Note: the PDK is modified. The flow below ran on IHP SG13G2 with a modified .lib file, in which the cells' delays, pin capacitances and power were randomly rescaled. The results are therefore not those of the original IHP SG13G2. The other PDK files (.lef, .gds, wire RC) are unchanged.

===== src/rtl/mul4_rr_arbiter.sv =====
// Round-robin arbiter sharing one 4x4 unsigned array multiplier among NREQ requesters,
// with a registered result stage (valid/ready) tagged by requester index.

module mul4_array (
    input  logic [3:0] a,
    input  logic [3:0] b,
    output logic [7:0] p
);

    logic [7:0] acc_s;

    // Shift-and-add of the four partial-product rows.
    always_comb begin
        acc_s = 8'd0;
        for (int i = 0; i < 4; i++) begin
            if (b[i]) begin
                acc_s = acc_s + ({4'd0, a} << i);
            end else begin
                acc_s = acc_s;
            end
        end
        p = acc_s;
    end

endmodule

module mul4_rr_arbiter #(
    parameter int NREQ = 4,
    parameter int IDW  = 2
) (
    input  logic              clk,
    input  logic              rst_n,
    input  logic [NREQ-1:0]   req_valid,
    input  logic [4*NREQ-1:0] req_a,
    input  logic [4*NREQ-1:0] req_b,
    output logic [NREQ-1:0]   req_ready,
    output logic              res_valid,
    output logic [7:0]        res_p,
    output logic [IDW-1:0]    res_id,
    input  logic              res_ready,
    output logic [15:0]       busy_cnt
);

    typedef enum logic {
        EMPTY = 1'b0,
        FULL  = 1'b1
    } state_t;

    state_t         state_r;
    logic [IDW-1:0] rr_ptr_r;
    logic [IDW-1:0] win_s;
    logic [IDW-1:0] nxt_ptr_s;
    logic           any_s;
    logic           can_accept_s;
    logic           accept_s;
    logic [3:0]     sel_a_s;
    logic [3:0]     sel_b_s;
    logic [7:0]     prod_s;
    logic           res_valid_r;
    logic [7:0]     res_p_r;
    logic [IDW-1:0] res_id_r;
    logic [15:0]    busy_cnt_r;

    // Scan requesters starting at rr_ptr; the first valid one wins.
    always_comb begin
        logic [IDW-1:0] idx_v;
        win_s = {IDW{1'b0}};
        any_s = 1'b0;
        idx_v = {IDW{1'b0}};
        for (int k = 0; k < NREQ; k++) begin
            idx_v = IDW'((int'(rr_ptr_r) + k) % NREQ);
            if (!any_s && req_valid[idx_v]) begin
                any_s = 1'b1;
                win_s = idx_v;
            end else begin
                any_s = any_s;
            end
        end
    end

    assign can_accept_s = (state_r == EMPTY) | res_ready;
    assign accept_s     = any_s & can_accept_s;
    assign nxt_ptr_s    = (win_s == IDW'(NREQ - 1)) ? {IDW{1'b0}} : (win_s + IDW'(1'b1));

    // Grant is one-hot on the winner, gated by the output stage being able to take a result.
    always_comb begin
        req_ready = {NREQ{1'b0}};
        if (accept_s) begin
            req_ready[win_s] = 1'b1;
        end else begin
            req_ready = {NREQ{1'b0}};
        end
    end

    // Operand mux feeding the shared multiplier.
    always_comb begin
        sel_a_s = 4'd0;
        sel_b_s = 4'd0;
        for (int k = 0; k < NREQ; k++) begin
            if (win_s == IDW'(k)) begin
                sel_a_s = req_a[4*k +: 4];
                sel_b_s = req_b[4*k +: 4];
            end else begin
                sel_a_s = sel_a_s;
                sel_b_s = sel_b_s;
            end
        end
    end

    mul4_array u_mul (
        .a (sel_a_s),
        .b (sel_b_s),
        .p (prod_s)
    );

    // Output-register FSM plus round-robin pointer and acceptance counter.
    always_ff @(posedge clk or negedge rst_n) begin
        if (!rst_n) begin
            state_r     <= EMPTY;
            res_valid_r <= 1'b0;
            res_p_r     <= 8'd0;
            res_id_r    <= {IDW{1'b0}};
            rr_ptr_r    <= {IDW{1'b0}};
            busy_cnt_r  <= 16'd0;
        end else begin
            case (state_r)
                EMPTY: begin
                    if (accept_s) begin
                        state_r     <= FULL;
                        res_valid_r <= 1'b1;
                        res_p_r     <= prod_s;
                        res_id_r    <= win_s;
                    end else begin
                        state_r     <= EMPTY;
                        res_valid_r <= 1'b0;
                    end
                end
                FULL: begin
                    if (accept_s) begin
                        // Drain and reload on the same edge.
                        state_r     <= FULL;
                        res_valid_r <= 1'b1;
                        res_p_r     <= prod_s;
                        res_id_r    <= win_s;
                    end else if (res_ready) begin
                        state_r     <= EMPTY;
                        res_valid_r <= 1'b0;
                    end else begin
                        state_r     <= FULL;
                        res_valid_r <= 1'b1;
                    end
                end
                default: begin
                    state_r     <= EMPTY;
                    res_valid_r <= 1'b0;
                end
            endcase

            if (accept_s) begin
                rr_ptr_r   <= nxt_ptr_s;
                busy_cnt_r <= busy_cnt_r + 16'd1;
            end else begin
                rr_ptr_r   <= rr_ptr_r;
                busy_cnt_r <= busy_cnt_r;
            end
        end
    end

    assign res_valid = res_valid_r;
    assign res_p     = res_p_r;
    assign res_id    = res_id_r;
    assign busy_cnt  = busy_cnt_r;

endmodule

===== config.mk =====
export PLATFORM = ihp-sg13g2
export DESIGN_NAME = mul4_rr_arbiter
export DESIGN_NICKNAME = d
export VERILOG_FILES = /design/src/rtl/mul4_rr_arbiter.sv
export SDC_FILE = /design/constraint.sdc
export NUM_CORES = 1
export LEC_CHECK = 0
export ABC_CLOCK_PERIOD_IN_PS = 5500
export BUFFER_PORTS_ARGS = -buffer_cell sg13g2_buf_2
export CAP_MARGIN = 20
export CORE_MARGIN = 18
export CORE_UTILIZATION = 53
export DETAILED_ROUTE_END_ITERATION = 16
export LIB_FILES = /design/modified/sg13g2_stdcell_typ_1p20V_25C.lib
export PLACE_DENSITY = 0.81
export SYNTH_ARGS = -nofsm -noshare
export SYNTH_HDL_FRONTEND = slang
export SYNTH_SLANG_ARGS = --single-unit

===== constraint.sdc =====
create_clock -name clk -period 5.5 [get_ports clk]
set_clock_uncertainty 0.1 [all_clocks]
set_input_delay 0.55 -clock clk [delete_from_list [all_inputs] [get_ports clk]]
set_output_delay 0.55 -clock clk [all_outputs]
set_load 0.05 [all_outputs]

===== ihp-sg13g2_excerpts/config.mk =====
# Excerpt of ihp-sg13g2/config.mk
# The design's config.mk overrides what is set with ?=.
export DONT_USE_CELLS += \
sg13g2_lgcp_1 \
sg13g2_sighold \
sg13g2_slgcp_1 \
sg13g2_dfrbp_2
export IO_PLACER_V ?= Metal2
export IO_PLACER_H ?= Metal3
export CORE_MARGIN ?= 17.5
export PLACE_DENSITY ?= 0.65
export MIN_ROUTING_LAYER    ?= Metal2
export MAX_ROUTING_LAYER    ?= Metal5

===== ihp-sg13g2_excerpts/tech.lef =====
# Excerpt of ihp-sg13g2/lef/sg13g2_tech.lef
LAYER Metal1
  TYPE ROUTING ;
  DIRECTION HORIZONTAL ;
  PITCH 0.42 ;
  WIDTH 0.16 ;
END Metal1
LAYER Metal2
  TYPE ROUTING ;
  DIRECTION VERTICAL ;
  PITCH 0.48 ;
  WIDTH 0.20 ;
END Metal2
LAYER Metal3
  TYPE ROUTING ;
  DIRECTION HORIZONTAL ;
  PITCH 0.42 ;
  WIDTH 0.20 ;
END Metal3
LAYER Metal4
  TYPE ROUTING ;
  DIRECTION VERTICAL ;
  PITCH 0.48 ;
  WIDTH 0.20 ;
END Metal4
LAYER Metal5
  TYPE ROUTING ;
  DIRECTION HORIZONTAL ;
  PITCH 0.42 ;
  WIDTH 0.20 ;
END Metal5
# Excerpt of ihp-sg13g2/lef/sg13g2_stdcell.lef
SITE CoreSite
  CLASS CORE ;
  SIZE 0.48 BY 3.78 ;
END CoreSite

===== ihp-sg13g2_excerpts/setRC.tcl =====
# Excerpt of ihp-sg13g2/setRC.tcl
# kohm/um and pF/um, for estimates until the routed wires are extracted.
set_layer_rc -layer Metal2 -resistance 2.53519E-03 -capacitance 1.69121E-04
set_layer_rc -layer Metal3 -resistance 1.54329E-03 -capacitance 1.82832E-04
set_layer_rc -layer Metal4 -resistance 6.31424E-04 -capacitance 1.66454E-04
set_layer_rc -layer Metal5 -resistance 6.84051E-04 -capacitance 8.57431E-05
set_wire_rc -signal -resistance 2.07259E-03 -capacitance 1.73072E-04
set_wire_rc -clock -resistance 2.48603E-03 -capacitance 1.44812E-04

===== ihp-sg13g2_excerpts/modified/cells.lib =====
/* modified .lib (not the original values) */
/* Excerpt of the modified library that the flow read. It holds, for a selection of cell families,
   the type with the most instances after synthesis of the first run. Some cells of the worst setup
   path after layout of the first run are included. Some of that path's arcs have their delay table,
   with only the index points near the path's slews and loads. Where several tables fit an arc's
   edges, the slowest sets its delay; tables that set no delay on this path are left out. Further
   tables are examples, with their first few index points only. Other cells, attributes and tables
   are omitted. */
/* /design/modified/sg13g2_stdcell_typ_1p20V_25C.lib (modified) */
library (sg13g2_stdcell_typ_1p20V_25C) {
  delay_model : table_lookup;
  capacitive_load_unit (1,pf);
  leakage_power_unit : "1pW";
  time_unit : "1ns";
  voltage_unit : "1V";
  nom_voltage : 1.2;
  power_lut_template (POWER_7x7ds1) {
    variable_1 : input_transition_time;
    variable_2 : total_output_net_capacitance;
  }
  lu_table_template (TIMING_DELAY_7x7ds1) {
    variable_1 : input_net_transition;
    variable_2 : total_output_net_capacitance;
  }
  power_lut_template (passive_POWER_7x1ds1) {
    variable_1 : input_transition_time;
  }
  cell (sg13g2_a21oi_1) {
    area : 9.072;
    cell_leakage_power : 286.192;
    pin (Y) {
      direction : "output";
      function : "!((A1*A2)+B1)";
    }
    pin (A1) {
      direction : "input";
      capacitance : 0.00277281;
    }
    pin (A2) {
      direction : "input";
      capacitance : 0.00280553;
    }
    pin (B1) {
      direction : "input";
      capacitance : 0.00264803;
    }
  }
  cell (sg13g2_a22oi_1) {
    area : 10.8486;
    pin (Y) {
      direction : "output";
      function : "!((A1*A2)+(B1*B2))";
      timing () {
        related_pin : "A1";
        timing_sense : negative_unate;
        timing_type : combinational;
        when : "(A2 * B1)";
        cell_rise (TIMING_DELAY_7x7ds1) {
          index_1 ("0.0186, 0.0966, 0.174");
          index_2 ("0.001, 0.0234");
          values ( \
            "0.0713794, 0.244926", \
            "0.108277, 0.28889", \
            "0.130219, 0.325484" \
          );
        }
      }
    }
    pin (A1) {
      direction : "input";
      capacitance : 0.00285532;
    }
    pin (A2) {
      direction : "input";
      capacitance : 0.00284803;
    }
    pin (B1) {
      direction : "input";
      capacitance : 0.00279484;
    }
    pin (B2) {
      direction : "input";
      capacitance : 0.00277416;
    }
  }
  cell (sg13g2_and2_1) {
    area : 9.072;
    cell_leakage_power : 158.251;
    pin (X) {
      direction : "output";
      function : "(A*B)";
      timing () {
        related_pin : "A";
        timing_sense : positive_unate;
        timing_type : combinational;
        cell_rise (TIMING_DELAY_7x7ds1) {
          index_1 ("0.0186, 0.0966");
          index_2 ("0.001, 0.0234, 0.039");
          values ( \
            "0.0775681, 0.158046, 0.209178", \
            "0.11523, 0.196847, 0.24789" \
          );
        }
      }
    }
    pin (A) {
      direction : "input";
      capacitance : 0.00231373;
    }
    pin (B) {
      direction : "input";
      capacitance : 0.00230787;
    }
  }
  cell (sg13g2_buf_1) {
    area : 7.2576;
    pin (X) {
      direction : "output";
      function : "A";
      timing () {
        related_pin : "A";
        timing_sense : positive_unate;
        timing_type : combinational;
        cell_fall (TIMING_DELAY_7x7ds1) {
          index_1 ("0.0186, 0.0966, 0.174");
          index_2 ("0.001, 0.0234");
          values ( \
            "0.100127, 0.204993", \
            "0.162414, 0.270058", \
            "0.2003, 0.310582" \
          );
        }
      }
    }
    pin (A) {
      direction : "input";
      capacitance : 0.00185598;
    }
  }
  cell (sg13g2_buf_8) {
    area : 23.5872;
    cell_leakage_power : 1468.5;
    pin (X) {
      direction : "output";
      function : "A";
    }
    pin (A) {
      direction : "input";
      capacitance : 0.00702394;
    }
  }
  cell (sg13g2_dfrbpq_1) {
    area : 48.9888;
    cell_leakage_power : 1240.55;
    pin (Q) {
      direction : "output";
      function : "IQ";
      timing () {
        related_pin : "CLK";
        timing_sense : non_unate;
        timing_type : rising_edge;
        cell_rise (TIMING_DELAY_7x7ds1) {
          index_1 ("0.0186, 0.0966, 0.174");
          index_2 ("0.001, 0.0234, 0.039");
          values ( \
            "0.296993, 0.420956, 0.503257", \
            "0.368378, 0.493434, 0.575955", \
            "0.417149, 0.541975, 0.624475" \
          );
        }
      }
    }
    pin (CLK) {
      direction : "input";
      capacitance : 0.00235423;
      internal_power () {
        rise_power (passive_POWER_7x1ds1) {
          index_1 ("0.0186, 0.0966, 0.174");
          values ( \
            "0.0130352, 0.0125794, 0.0126105" \
          );
        }
      }
    }
    pin (D) {
      direction : "input";
      capacitance : 0.00120668;
    }
    pin (RESET_B) {
      direction : "input";
      capacitance : 0.00432366;
    }
    ff (IQ,IQN) {
      clear : "RESET_B'";
      clocked_on : "CLK";
      next_state : "D";
    }
  }
  cell (sg13g2_inv_1) {
    area : 5.4432;
    cell_leakage_power : 120.966;
    pin (Y) {
      direction : "output";
      function : "!(A)";
      timing () {
        related_pin : "A";
        timing_sense : negative_unate;
        timing_type : combinational;
        cell_rise (TIMING_DELAY_7x7ds1) {
          index_1 ("0.0186, 0.0966, 0.174");
          index_2 ("0.001, 0.0234");
          values ( \
            "0.0425689, 0.175737", \
            "0.0824551, 0.263675", \
            "0.102381, 0.333332" \
          );
        }
      }
    }
    pin (A) {
      direction : "input";
      capacitance : 0.00220794;
    }
  }
  cell (sg13g2_mux2_1) {
    area : 18.144;
    pin (X) {
      direction : "output";
      function : "(!S*A0)+(S*A1)";
      timing () {
        related_pin : "S";
        timing_sense : negative_unate;
        timing_type : combinational;
        when : "(A0 * !A1)";
        cell_fall (TIMING_DELAY_7x7ds1) {
          index_1 ("0.0966, 0.174");
          index_2 ("0.001, 0.0234, 0.039");
          values ( \
            "0.350864, 0.485514, 0.559462", \
            "0.394263, 0.528672, 0.602924" \
          );
        }
      }
    }
    pin (A0) {
      direction : "input";
      capacitance : 0.00225225;
    }
    pin (A1) {
      direction : "input";
      capacitance : 0.00233653;
    }
    pin (S) {
      direction : "input";
      capacitance : 0.00409075;
    }
  }
  cell (sg13g2_mux4_1) {
    area : 38.1024;
    cell_leakage_power : 999.696;
    pin (X) {
      direction : "output";
      function : "(A0*(!S0*!S1))+(A1*(S0*!S1))+(A2*(!S0*S1))+(A3*(S0*S1))";
      internal_power () {
        related_pin : "S1";
        rise_power (POWER_7x7ds1) {
          index_1 ("0.0186, 0.0966");
          index_2 ("0.001, 0.0234");
          values ( \
            "0.00773393, 0.0080451", \
            "0.00803906, 0.00841596" \
          );
        }
      }
    }
    pin (A0) {
      direction : "input";
      capacitance : 0.00225374;
    }
    pin (A1) {
      direction : "input";
      capacitance : 0.00223539;
    }
    pin (A2) {
      direction : "input";
      capacitance : 0.00225265;
    }
    pin (A3) {
      direction : "input";
      capacitance : 0.00230268;
    }
    pin (S0) {
      direction : "input";
      capacitance : 0.00668151;
    }
    pin (S1) {
      direction : "input";
      capacitance : 0.00406462;
    }
  }
  cell (sg13g2_nand2_1) {
    area : 7.2576;
    cell_leakage_power : 164.116;
    pin (Y) {
      direction : "output";
      function : "!(A*B)";
      timing () {
        related_pin : "B";
        timing_sense : negative_unate;
        timing_type : combinational;
        cell_fall (TIMING_DELAY_7x7ds1) {
          index_1 ("0.0186, 0.0966");
          index_2 ("0.001, 0.0234");
          values ( \
            "0.0578505, 0.211489", \
            "0.0984958, 0.272349" \
          );
        }
      }
    }
    pin (A) {
      direction : "input";
      capacitance : 0.0024819;
    }
    pin (B) {
      direction : "input";
      capacitance : 0.00256118;
    }
  }
  cell (sg13g2_nor2_1) {
    area : 7.2576;
    cell_leakage_power : 156.725;
    pin (Y) {
      direction : "output";
      function : "!(A+B)";
      timing () {
        related_pin : "B";
        timing_sense : negative_unate;
        timing_type : combinational;
        cell_fall (TIMING_DELAY_7x7ds1) {
          index_1 ("0.3294, 0.6408");
          index_2 ("0.001, 0.0234");
          values ( \
            "0.103304, 0.308338", \
            "0.130986, 0.421177" \
          );
        }
      }
    }
    pin (A) {
      direction : "input";
      capacitance : 0.00340556;
    }
    pin (B) {
      direction : "input";
      capacitance : 0.00326935;
    }
  }
  cell (sg13g2_o21ai_1) {
    area : 9.072;
    cell_leakage_power : 157.034;
    pin (Y) {
      direction : "output";
      function : "!((A1+A2)*B1)";
      timing () {
        related_pin : "A1";
        timing_sense : negative_unate;
        timing_type : combinational;
        cell_rise (TIMING_DELAY_7x7ds1) {
          index_1 ("0.0186, 0.0966, 0.174");
          index_2 ("0.001, 0.0234");
          values ( \
            "0.0969202, 0.324259", \
            "0.138255, 0.371246", \
            "0.165132, 0.411459" \
          );
        }
      }
    }
    pin (A1) {
      direction : "input";
      capacitance : 0.00293325;
    }
    pin (A2) {
      direction : "input";
      capacitance : 0.00290632;
    }
    pin (B1) {
      direction : "input";
      capacitance : 0.00279238;
    }
  }
  cell (sg13g2_or2_1) {
    area : 9.072;
    cell_leakage_power : 261.961;
    pin (X) {
      direction : "output";
      function : "(A+B)";
      timing () {
        related_pin : "B";
        timing_sense : positive_unate;
        timing_type : combinational;
        cell_rise (TIMING_DELAY_7x7ds1) {
          index_1 ("0.0966, 0.174, 0.3294");
          index_2 ("0.001, 0.0234");
          values ( \
            "0.145093, 0.256514", \
            "0.181092, 0.293929", \
            "0.230869, 0.349536" \
          );
        }
      }
    }
    pin (A) {
      direction : "input";
      capacitance : 0.0025675;
    }
    pin (B) {
      direction : "input";
      capacitance : 0.002389;
    }
  }
  cell (sg13g2_xnor2_1) {
    area : 14.5152;
    cell_leakage_power : 301.889;
    pin (Y) {
      direction : "output";
      function : "!(A^B)";
      timing () {
        related_pin : "A";
        timing_sense : non_unate;
        timing_type : combinational;
        cell_rise (TIMING_DELAY_7x7ds1) {
          index_1 ("0.0186, 0.0966");
          index_2 ("0.001, 0.0234, 0.039");
          values ( \
            "0.0815942, 0.279622, 0.414521", \
            "0.122907, 0.327875, 0.463319" \
          );
        }
      }
      internal_power () {
        related_pin : "B";
        rise_power (POWER_7x7ds1) {
          index_1 ("0.0186, 0.0966, 0.174");
          index_2 ("0.001, 0.0234, 0.039");
          values ( \
            "0.00596599, 0.0059412, 0.00580585", \
            "0.0057131, 0.00583134, 0.00580261", \
            "0.00571729, 0.0058418, 0.00580055" \
          );
        }
      }
    }
    pin (A) {
      direction : "input";
      capacitance : 0.00567801;
    }
    pin (B) {
      direction : "input";
      capacitance : 0.00513919;
    }
  }
}

The following results are with the modified .lib, not the original.
# After elaboration in Yosys (flattened, before gate mapping)
# Cells that the tools add are included.
[word_totals] in_bits=39 wordCells=71 out_inout_bits=31 regBits=29
[op_classes] mux=38 order_cmp=6 n_reduce_logical=8 eq_ne=3 addsub=8 n_bitwise=3
[ops] operator="$mux 4" count=10
[ops] operator="$mux 8" count=4
[ops] operator="$add 16x1->16 const B" count=1
[ops] operator="$lt 2x3->1 const B" count=5
[ops] operator="$mux 1" count=12
[ops] operator="$mux 2" count=6
[ops] operator="$add 8x5->8" count=1
[ops] operator="$add 8x6->8" count=1
[ops] operator="$add 8x7->8" count=1
[ops] operator="$bmux 1 s2" count=4
[ops] operator="$add 2x1->2 const B" count=2
[ops] operator="$add 2x2->2 const B" count=2
[ops] operator="$eq 2x2->1 const B" count=2
[ops] operator="$logic_and 1x1->1" count=4
[ops] operator="$logic_not 1->1" count=3
[ops] operator="$demux 1 s2" count=1
[ops] operator="$eq 2x1->1 const B" count=1
[ops] operator="$ge 2x1->1 const B" count=1
[ops] operator="$logic_not 2->1" count=1
[ops] operator="$pmux 1 s2" count=1
[ops] operator="$and 1x1->1" count=1
[ops] operator="$not 1->1" count=1
[ops] operator="$or 1x1->1" count=1

# Logic depth before layout (Yosys ltp)
# Gate-level depths: netlist of the first run.
[depth] depth_word=25 depth_mapped=16 mapped_depth_nobuf=13

# Modules after synthesis
# Synthesis of the first run repeated with hierarchy kept, for this count alone.
[unflattened] hier_cells=252 area_unflattened_um2=4176.6
[by_module_without_submodules] mod="mul4_rr_arbiter" seq_area_each_um2=1420.7 cells_per_inst=119 area_each_um2=2719.8 n_inst=1
[by_module_without_submodules] mod="mul4_array" seq_area_each_um2=0.0 cells_per_inst=133 area_each_um2=1456.8 n_inst=1

# Least setup slack after synthesis of the first run
# No wires, ideal clock.
[synth_path] kind="input to register" startpoint="input req_valid[0]" endpoint="register res_p_r[5], in the netlist res_p[5]" path_slack_ps=1388 setup_time_ps=252 path_buffers=2 t_required_ps=5148 stages=15 t_arrival_ps=3760 path_cell_list="nor2b_1 > o21ai_1 > nor2b_1 > buf_4 > mux4_1 > buf_8 > o21ai_1 > nand2_1 > a21oi_1 > xnor2_1 > nand3_1 > a21oi_2 > mux2_1 > xnor2_1 > a21oi_1"
[synth_via] elab_chain_cells=25 elab_cells_between_ends=43 cone_classes="add/sub: 3; eq/ne: 3; mux: 29; bitwise: 1; reduce/logical: 7"
[synth_rtl] item="start, declared" line_no="33" rtl="input logic [NREQ-1:0] req_valid,"
[synth_rtl] item="$bmux 1 s2" line_no="72" rtl="if (!any_s && req_valid[idx_v]) begin"
[synth_rtl] item="$mux 1 (not written as such)" line_no="72"
[synth_rtl] item="$mux 1" line_no="72"
[synth_rtl] item="$logic_not 1->1" line_no="72"
[synth_rtl] item="$logic_and 1x1->1" line_no="72"
[synth_rtl] item="$mux 1" line_no="72"
[synth_rtl] item="$logic_not 1->1" line_no="72"
[synth_rtl] item="$logic_and 1x1->1" line_no="72"
[synth_rtl] item="[... 9 more ...]"
[synth_rtl] item="$mux 4" line_no="16" rtl="if (b[i]) begin"
[synth_rtl] item="$add 8x5->8" line_no="17" rtl="acc_s = acc_s + ({4'd0, a} << i);"
[synth_rtl] item="$mux 8" line_no="16"
[synth_rtl] item="$add 8x6->8" line_no="17"
[synth_rtl] item="$mux 8" line_no="16"
[synth_rtl] item="$add 8x7->8" line_no="17"
[synth_rtl] item="$mux 8" line_no="16"
[synth_rtl] item="$mux 8" line_no="128, 139"
[synth_rtl] item="end signal, assigned" line_no="131" rtl="res_p_r <= prod_s;"
[synth_rtl] item="end signal, assigned" line_no="143" rtl="res_p_r <= prod_s;"
[synth_rtl] item="end, declared" line_no="60" rtl="logic [7:0] res_p_r;"
# Parallel ways exist; a longest one is shown, timed or not. The select of a mux whose other input is x is not followed.
# A chain may end at the register's enable or synchronous reset.

# Worst setup path after layout of the first run
[layout_path] startpoint="register rr_ptr_r[1]" endpoint="register res_p_r[6], in the netlist res_p[6]"
[layout_via] elab_chain_cells=25 elab_cells_between_ends=46 cone_classes="add/sub: 6; eq/ne: 3; mux: 29; bitwise: 1; reduce/logical: 7"
[layout_rtl] item="start, declared" line_no="50" rtl="logic [IDW-1:0] rr_ptr_r;"
[layout_rtl] item="start signal, assigned" line_no="123" rtl="rr_ptr_r <= {IDW{1'b0}};"
[layout_rtl] item="start signal, assigned" line_no="160" rtl="rr_ptr_r <= nxt_ptr_s;"
[layout_rtl] item="start signal, assigned" line_no="163" rtl="rr_ptr_r <= rr_ptr_r;"
[layout_rtl] item="branches (longest 25 deep; another with $add 2x1->2)"
# Several ways; the timed one is not identified. The select of a mux whose other input is x is not followed.

# Use of the excerpt's cells after synthesis of the first run
[synth_cells_by_type] lib_cell="dfrbpq_1" count=29 area_um2=1420.7
[synth_cells_by_type] lib_cell="nand2_1" count=23 area_um2=166.9
[synth_cells_by_type] lib_cell="nor2_1" count=22 area_um2=159.7
[synth_cells_by_type] lib_cell="xnor2_1" count=18 area_um2=261.3
[synth_cells_by_type] lib_cell="inv_1" count=17 area_um2=92.5
[synth_cells_by_type] lib_cell="o21ai_1" count=15 area_um2=136.1
[synth_cells_by_type] lib_cell="a21oi_1" count=14 area_um2=127.0
[synth_cells_by_type] lib_cell="mux4_1" count=10 area_um2=381.0
[synth_cells_by_type] lib_cell="and2_1" count=10 area_um2=90.7
[synth_cells_by_type] lib_cell="buf_8" count=7 area_um2=165.1
[synth_cells_by_type] lib_cell="mux2_1" count=4 area_um2=72.6
[synth_cells_by_type] lib_cell="a22oi_1" count=4 area_um2=43.4
[synth_cells_by_type] lib_cell="or2_1" count=3 area_um2=27.2
[synth_cells_by_type] lib_cell="buf_1" count=1 area_um2=7.3
[synth_cells_by_type] lib_cell="other types (17)" count=56 area_um2=656.8
[synth_cells_by_type] lib_cell="total" count=233 area_um2=3808.3

# Slew, load and delay along the final worst setup path of the first run
# Loads are pin plus wire capacitance. Wire resistance can move a delay away from a plain table lookup.
[layout_path_start] kind="register to register" launch_clock_arrival_ns=0.4334
[layout_path_arcs] lib_cell="dfrbpq_1" arc="CLK->Q" edge_in_out="rise->rise" input_wire_delay_ns=0.0000 in_slew_ns=0.0696 load_cap_pF=0.0177 arc_delay_ns=0.4367 out_arrival_ns=0.8701
[layout_path_arcs] lib_cell="mux2_1" arc="S->X" edge_in_out="rise->fall" input_wire_delay_ns=0.0002 in_slew_ns=0.1516 load_cap_pF=0.0046 arc_delay_ns=0.4031 out_arrival_ns=1.2734
[layout_path_arcs] lib_cell="a221oi_1" arc="B2->Y" edge_in_out="fall->rise" input_wire_delay_ns=0.0000 in_slew_ns=0.0810 load_cap_pF=0.0210 arc_delay_ns=0.4089 out_arrival_ns=1.6823
[layout_path_arcs] lib_cell="buf_2" arc="A->X" edge_in_out="rise->rise" input_wire_delay_ns=0.0002 in_slew_ns=0.4184 load_cap_pF=0.0150 arc_delay_ns=0.3626 out_arrival_ns=2.0452
[layout_path_arcs] lib_cell="mux4_1" arc="S0->X" edge_in_out="rise->fall" input_wire_delay_ns=0.0002 in_slew_ns=0.1038 load_cap_pF=0.0335 arc_delay_ns=0.7005 out_arrival_ns=2.7458
[layout_path_arcs] lib_cell="buf_2" arc="A->X" edge_in_out="fall->fall" input_wire_delay_ns=0.0006 in_slew_ns=0.2599 load_cap_pF=0.0270 arc_delay_ns=0.3378 out_arrival_ns=3.0842
[layout_path_arcs] lib_cell="buf_1" arc="A->X" edge_in_out="fall->fall" input_wire_delay_ns=0.0004 in_slew_ns=0.1133 load_cap_pF=0.0116 arc_delay_ns=0.2218 out_arrival_ns=3.3065
[layout_path_arcs] lib_cell="a22oi_1" arc="A1->Y" edge_in_out="fall->rise" input_wire_delay_ns=0.0001 in_slew_ns=0.0884 load_cap_pF=0.0038 arc_delay_ns=0.1270 out_arrival_ns=3.4335
[layout_path_arcs] lib_cell="or2_1" arc="B->X" edge_in_out="rise->rise" input_wire_delay_ns=0.0000 in_slew_ns=0.0985 load_cap_pF=0.0093 arc_delay_ns=0.1870 out_arrival_ns=3.6206
[layout_path_arcs] lib_cell="nand2_1" arc="B->Y" edge_in_out="rise->fall" input_wire_delay_ns=0.0001 in_slew_ns=0.0906 load_cap_pF=0.0035 arc_delay_ns=0.1145 out_arrival_ns=3.7351
[layout_path_arcs] lib_cell="a221oi_1" arc="B2->Y" edge_in_out="fall->rise" input_wire_delay_ns=0.0000 in_slew_ns=0.1110 load_cap_pF=0.0226 arc_delay_ns=0.4424 out_arrival_ns=4.1775
[layout_path_arcs] lib_cell="nor2_1" arc="B->Y" edge_in_out="rise->fall" input_wire_delay_ns=0.0004 in_slew_ns=0.4446 load_cap_pF=0.0068 arc_delay_ns=0.1750 out_arrival_ns=4.3530
[layout_path_arcs] lib_cell="o21ai_1" arc="A1->Y" edge_in_out="fall->rise" input_wire_delay_ns=0.0000 in_slew_ns=0.1419 load_cap_pF=0.0163 arc_delay_ns=0.3184 out_arrival_ns=4.6714
[layout_path_arcs] lib_cell="o21ai_1" arc="A2->Y" edge_in_out="rise->fall" input_wire_delay_ns=0.0003 in_slew_ns=0.2822 load_cap_pF=0.0070 arc_delay_ns=0.1799 out_arrival_ns=4.8516
[layout_path_arcs] lib_cell="a221oi_1" arc="A1->Y" edge_in_out="fall->rise" input_wire_delay_ns=0.0001 in_slew_ns=0.1411 load_cap_pF=0.0044 arc_delay_ns=0.2341 out_arrival_ns=5.0859
[layout_path_end] t_arrival_ns=5.0859 t_required_ns=5.5344 path_slack_ns=0.4485

The following results are with the modified .lib, not the original.
==> results.json, run 1 <==
{
  "outcome": "completed",
  "drc_errors": 0,
  "post_drt_wl_per_cell_um": 22.9,
  "min_period_over_period_pct": 91.8,
  "drv_cap": 0,
  "grtUsageTotal_pct": 7.22,
  "cts_resized": 0,
  "die_h_um": 121,
  "critPathKind": "flop to flop",
  "p_per_area_mw_per_mm2": 228,
  "final_common_cell": "buf_2",
  "drtPass1Iterations": 4,
  "io_pins": 70,
  "synth.distinct_cells": 31,
  "nNetsFinal": 360,
  "multiInputGateArea_mm2": 0.00204,
  "gp_congestion": 0.544,
  "yosys_register_bits": 29,
  "taps": 0,
  "n_fill_cell": 389,
  "ir_worst_vdd_mv": 1.30,
  "synth_area_leaders": "dfrbpq_1 (37%), mux4_1 (10%), xnor2_1 (6.9%)",
  "r2r-end": "res_p[6]$_DFFE_PN0P_",
  "layout_common_cells": "buf_2 (71), dfrbpq_1 (29), nand2_1 (23)",
  "h-tree-depth": 3,
  "p_leak_uw": 0.347,
  "synth.avg_cell_area_um2": 16.3,
  "crit_fanout": 7,
  "tightest_slew_ns": 0.582,
  "die_x_um": 121,
  "rows": 22,
  "syn_nets": 272,
  "worstHoldStart": "res_ready",
  "wl_metal3_mm": 2.74,
  "dr.max_layer_used": "Metal4",
  "finalWorstPathRequiredPeriod_ns": 5.05,
  "grt_pass1_vias": 1874,
  "min-delay-path-class": "primary input to flop",
  "synth-main-ff-cell": "dfrbpq_1",
  "portBuffers": 69,
  "hold_end": "res_valid$_DFF_PN0_",
  "rsz0062_at_grt": "no",
  "hold_viol": 0,
  "initialDrtViolationCount": 157,
  "r2r_start": "rr_ptr_r[1]$_DFFE_PN0P_",
  "cts_buffers": 9,
  "ant_nets": 0,
  "r2r_cells": 14,
  "die_area_mm2": 0.0146,
  "wl_mm": 7.39,
  "start_util_pct": 54.2,
  "maxSlewHeadroom_pct": 76.8,
  "area_growth_pct": 17.8,
  "yosys.area.top_type": "dfrbpq_1",
  "synthCells": 233,
  "synth_top_area_share_pct": 37.3,
  "antenna_found_initial": 0,
  "syn_area_mm2": 0.00381,
  "drv_fanout": 0,
  "vias_per_cell": 5.77,
  "wl_metal2_mm": 4.25,
  "fp.coreArea_mm2": 0.00703,
  "wl_metal4_um": 392,
  "regArea_mm2": 0.00142,
  "cts_root_buffer": "buf_4",
  "grt_remaining_overflow": 0,
  "fmax_mhz": 198,
  "ctsLongestPathBuffers": 2,
  "hold_path_depth": 3,
  "ys_seq_area_share_pct": 37.3,
  "dp_hpwl_mm": 6.03,
  "slew_viol_final": 0,
  "grt_max_degree": 9,
  "clk_latency_ns": 0.44,
  "crit_arrival_ns": 5.09,
  "drive_above_1_share_pct": 25.8,
  "grt_pass1_wl_mm": 11.8,
  "antenna_cells": 0,
  "end_kind": "flop",
  "clkTransAtPathRegs_ns": 0.07,
  "yosysWarnings": 1,
  "setup_tns_ns": 0,
  "cp-start-kind": "flop",
  "vias": 1858,
  "rrSetupSlack_ns": 0.45,
  "worstPathRequired_ns": 5.53,
  "cts_tree": "built",
  "hold_ws_ns": 0.390,
  "cts_sinks": 29,
  "setup_viol": 0
}
[sequential cells by signal, summed over array words and instances, names as in the netlist]
name       cells
res_id         2
res_valid      1
res_p          8
rr_ptr_r       2
busy_cnt      16
[per-layer routing]
| layer | global-route usage [%] | up-vias |
|---|---|---|
| Metal5 | 0 | - |
| Metal1 | - | 1001 |
| Metal4 | 0.230 | 0 |
| Metal3 | 9.62 | 69 |
| Metal2 | 20.4 | 788 |
[cell type report]
cell class,instances,area share [%]
multi-input cells,173,45.4
flip-flops and latches,29,31.7
inverters,17,2.06
repair buffers,91,17.6
clock buffers,9,2.91
clock inverters,3,0.364
[power breakdown]
group / switching [µW] / total (µW) / internal (µW)
clock network: 44.0 / 91.2 / 46.9
registers: 27.0 / 459 / 432
logic: 290 / 475 / 185
[critical path, stage by stage (launching register included)]
cell      delay (ns)
dfrbpq_1        0.44
mux2_1          0.40
a221oi_1        0.41
buf_2           0.36
mux4_1          0.70
buf_2           0.34
buf_1           0.22
a22oi_1         0.13
or2_1           0.19
nand2_1         0.11
a221oi_1        0.44
nor2_1          0.18
o21ai_1         0.32
o21ai_1         0.18
a221oi_1        0.23
[per-stage QoR]
step | setup slack, ns | util [%] | area [µm²] | power (µW) | cells
4_1_cts | 0.240 | 63.6 | 4470 | 1030 | 320
5_1_grt | 0.108 | 63.8 | 4490 | 1090 | 322
3_5_place_dp | 0.208 | 61.5 | 4320 | 937 | 308
6_report | 0.449 | 63.8 | 4490 | 1020 | 322
3_3_place_gp | 0.441 | 61.5 | 4320 | 929 | 308
2_1_floorplan | 1.39 | - | 3810 | 859 | 233
[Yosys cell counts, types with 5 or more instances]
cell type,number
xnor2_1,18
buf_8,7
mux4_1,10
a21oi_1,14
nand3_1,6
nor2_1,22
nor3_1,5
and2_1,10
nand2_1,23
xor2_1,8
a221oi_1,5
buf_4,6
inv_1,17
o21ai_1,15
nor2b_1,10
dfrbpq_1,29
[worst max path at each step]
stage / startpoint / to / slack [ns] / cells past startpoint
floorplan: req_valid[0] / res_p[5]$_DFFE_PN0P_ / 1.39 / 15
global placement: req_valid[2] / res_p[6]$_DFFE_PN0P_ / 0.44 / 15
CTS: rr_ptr_r[1]$_DFFE_PN0P_ / res_p[6]$_DFFE_PN0P_ / 0.24 / 14
finish: rr_ptr_r[1]$_DFFE_PN0P_ / res_p[6]$_DFFE_PN0P_ / 0.45 / 14
global route: rr_ptr_r[1]$_DFFE_PN0P_ / res_p[6]$_DFFE_PN0P_ / 0.11 / 14
detailed placement: req_valid[2] / res_p[6]$_DFFE_PN0P_ / 0.21 / 15
[repair_timing]
item / CTS / global route
endpoints found under the setup margin: 0 / 2
setup buffers: 0 / 2
hold buffers: 0 / 0
hold endpoints to repair: 0 / 0
[cell families after synthesis]
family,after synthesis,synth area share [%]
AND/OR/NAND/NOR,92,20.6
multiplexers,14,11.9
flip-flops,29,37.3
XOR/XNOR,26,9.91
buffers and inverters,31,9.24
AO/OA/AOI/OAI,41,11.0
Note: power is estimated with default switching activity, not from simulation.
==> run 2, diff against run 1 <==
- RECOVER_POWER: default -> 25
The following results are with the modified .lib, not the original.
==> results.json, run 2 (same netlist as run 1, synthesis figures left out) <==
{
  "drtPass1Iterations": 4,
  "pwr-share-comb_pct": 46.3,
  "nNetsFinal": 360,
  "grt_remaining_overflow": 0,
  "hold_path_depth": 3,
  "drv_fanout": 0,
  "tightest_slew_ns": 0.581,
  "die_h_um": 121,
  "setup_tns_ns": 0,
  "h-tree-depth": 3,
  "min_period_over_period_pct": 91.9,
  "cts_resized": 0,
  "crit_fanout": 7,
  "drv_cap": 0,
  "ir_worst_vdd_mv": 1.30,
  "antenna_cells": 0,
  "dp_cells": 308,
  "io_pins": 70,
  "clkTransAtPathRegs_ns": 0.07,
  "hold_viol": 0,
  "p_seq_share_pct": 44.8,
  "largest_register_ffs": 16,
  "rsz0062_at_grt": "no",
  "cts_sinks": 29,
  "vias_per_cell": 5.75,
  "slew_viol_final": 0,
  "portBuffers": 69,
  "power_frac_clock_pct": 8.9,
  "grt_pass1_vias": 1874,
  "fin_cells": 322,
  "start_util_pct": 54.2,
  "vias": 1851,
  "r2r-end": "res_p[6]$_DFFE_PN0P_",
  "wl_mm": 7.39,
  "cts_setup_buffers": 0,
  "cts_tree": "built",
  "worstHoldStart": "res_ready",
  "cts_root_buffer": "buf_4",
  "postCtsHoldBufs": 0,
  "finalWorstPathRequiredPeriod_ns": 5.05,
  "sw_frac_of_total_pct": 35.2,
  "taps": 0,
  "grtUsageTotal_pct": 7.22,
  "min-delay-path-class": "primary input to flop",
  "fmax_mhz": 198,
  "internal-power_uw": 663,
  "end_kind": "flop",
  "layout_common_cells": "buf_2 (69), dfrbpq_1 (29), nand2_1 (23)",
  "die_area_mm2": 0.0146,
  "ctsLongestPathBuffers": 2,
  "gp_congestion": 0.544,
  "clk_latency_ns": 0.44,
  "outcome": "completed",
  "r2r_start": "rr_ptr_r[1]$_DFFE_PN0P_",
  "critPathKind": "flop to flop",
  "area_growth_pct": 17.7,
  "dp_hpwl_mm": 6.03,
  "initialDrtViolationCount": 168,
  "fin_ws_ns": 0.447,
  "dp_slack_ns": 0.208,
  "post_drt_wl_per_cell_um": 22.9,
  "p_sw_uw": 361,
  "maxSlewHeadroom_pct": 76.8,
  "cp-startpoint": "rr_ptr_r[1]$_DFFE_PN0P_",
  "grt_pass1_wl_mm": 11.8,
  "antenna_found_initial": 0,
  "cts_buffers": 9,
  "setup_viol": 0,
  "ant_nets": 0,
  "fp.coreArea_mm2": 0.00703,
  "r2r_cells": 14,
  "p_per_area_mw_per_mm2": 229,
  "hold_end": "res_valid$_DFF_PN0_",
  "drc_errors": 0,
  "p_leak_uw": 0.347,
  "crit_arrival_ns": 5.09,
  "rows": 22,
  "rrSetupSlack_ns": 0.45,
  "grt_max_degree": 9,
  "die_x_um": 121,
  "drive_above_1_share_pct": 25.2,
  "worstPathRequired_ns": 5.53,
  "final_common_cell": "buf_2",
  "cp-start-kind": "flop"
}
-- run 2: worst max-delay path, stage by stage (launching register included) --
cell      delay, ns
dfrbpq_1       0.44
mux2_1         0.40
a221oi_1       0.41
buf_2          0.36
mux4_1         0.70
buf_2          0.34
buf_1          0.22
a22oi_1        0.13
or2_1          0.19
nand2_1        0.11
a221oi_1       0.44
nor2_1         0.18
o21ai_1        0.32
o21ai_1        0.18
a221oi_1       0.23
-- run 2: stage by stage --
step / hold WS, ns / total power, µW / area, µm² / util (%)
after floorplan: 0.466 / 859 / 3810 / -
after global placement: 0.416 / 929 / 4320 / 61.5
after detailed placement: 0.424 / 937 / 4320 / 61.5
after CTS: 0.372 / 1030 / 4470 / 63.6
after global routing: 0.374 / 1090 / 4480 / 63.8
final: 0.390 / 1020 / 4480 / 63.8
-- run 2: layout make-up --
type / count / area (µm²)
Clock buffer: 9 / 131
Clock inverter: 3 / 16.3
Fill cell: 390 / 2540
Inverter: 17 / 92.5
Multi-Input combinational cell: 173 / 2040
Sequential cell: 29 / 1420
Timing Repair Buffer: 91 / 786
-- run 2: worst max-delay path by stage --
stage | end | cells after the start | slack [ns]
6_report | res_p[6]$_DFFE_PN0P_ | 14 | 0.45
3_3_place_gp | res_p[6]$_DFFE_PN0P_ | 15 | 0.44
2_1_floorplan | res_p[5]$_DFFE_PN0P_ | 15 | 1.39
3_5_place_dp | res_p[6]$_DFFE_PN0P_ | 15 | 0.21
5_1_grt | res_p[6]$_DFFE_PN0P_ | 14 | 0.11
4_1_cts | res_p[6]$_DFFE_PN0P_ | 14 | 0.24
-- run 2: metal layers --
layer | vias up | GRT usage [%] | wire, µm
Metal5 | - | 0 | 0
Metal4 | 0 | 0.230 | 396
Metal3 | 66 | 9.62 | 2750
Metal2 | 783 | 20.4 | 4240
Metal1 | 1002 | - | -
-- run 2: power by group through the flow --
stage	registers, µW	clock network [µW]	logic, µW
5_1_grt	464	103	523
3_5_place_dp	466	0	472
2_1_floorplan	552	0	307
6_report	459	91.1	474
4_1_cts	459	93.7	475
3_3_place_gp	465	0	464
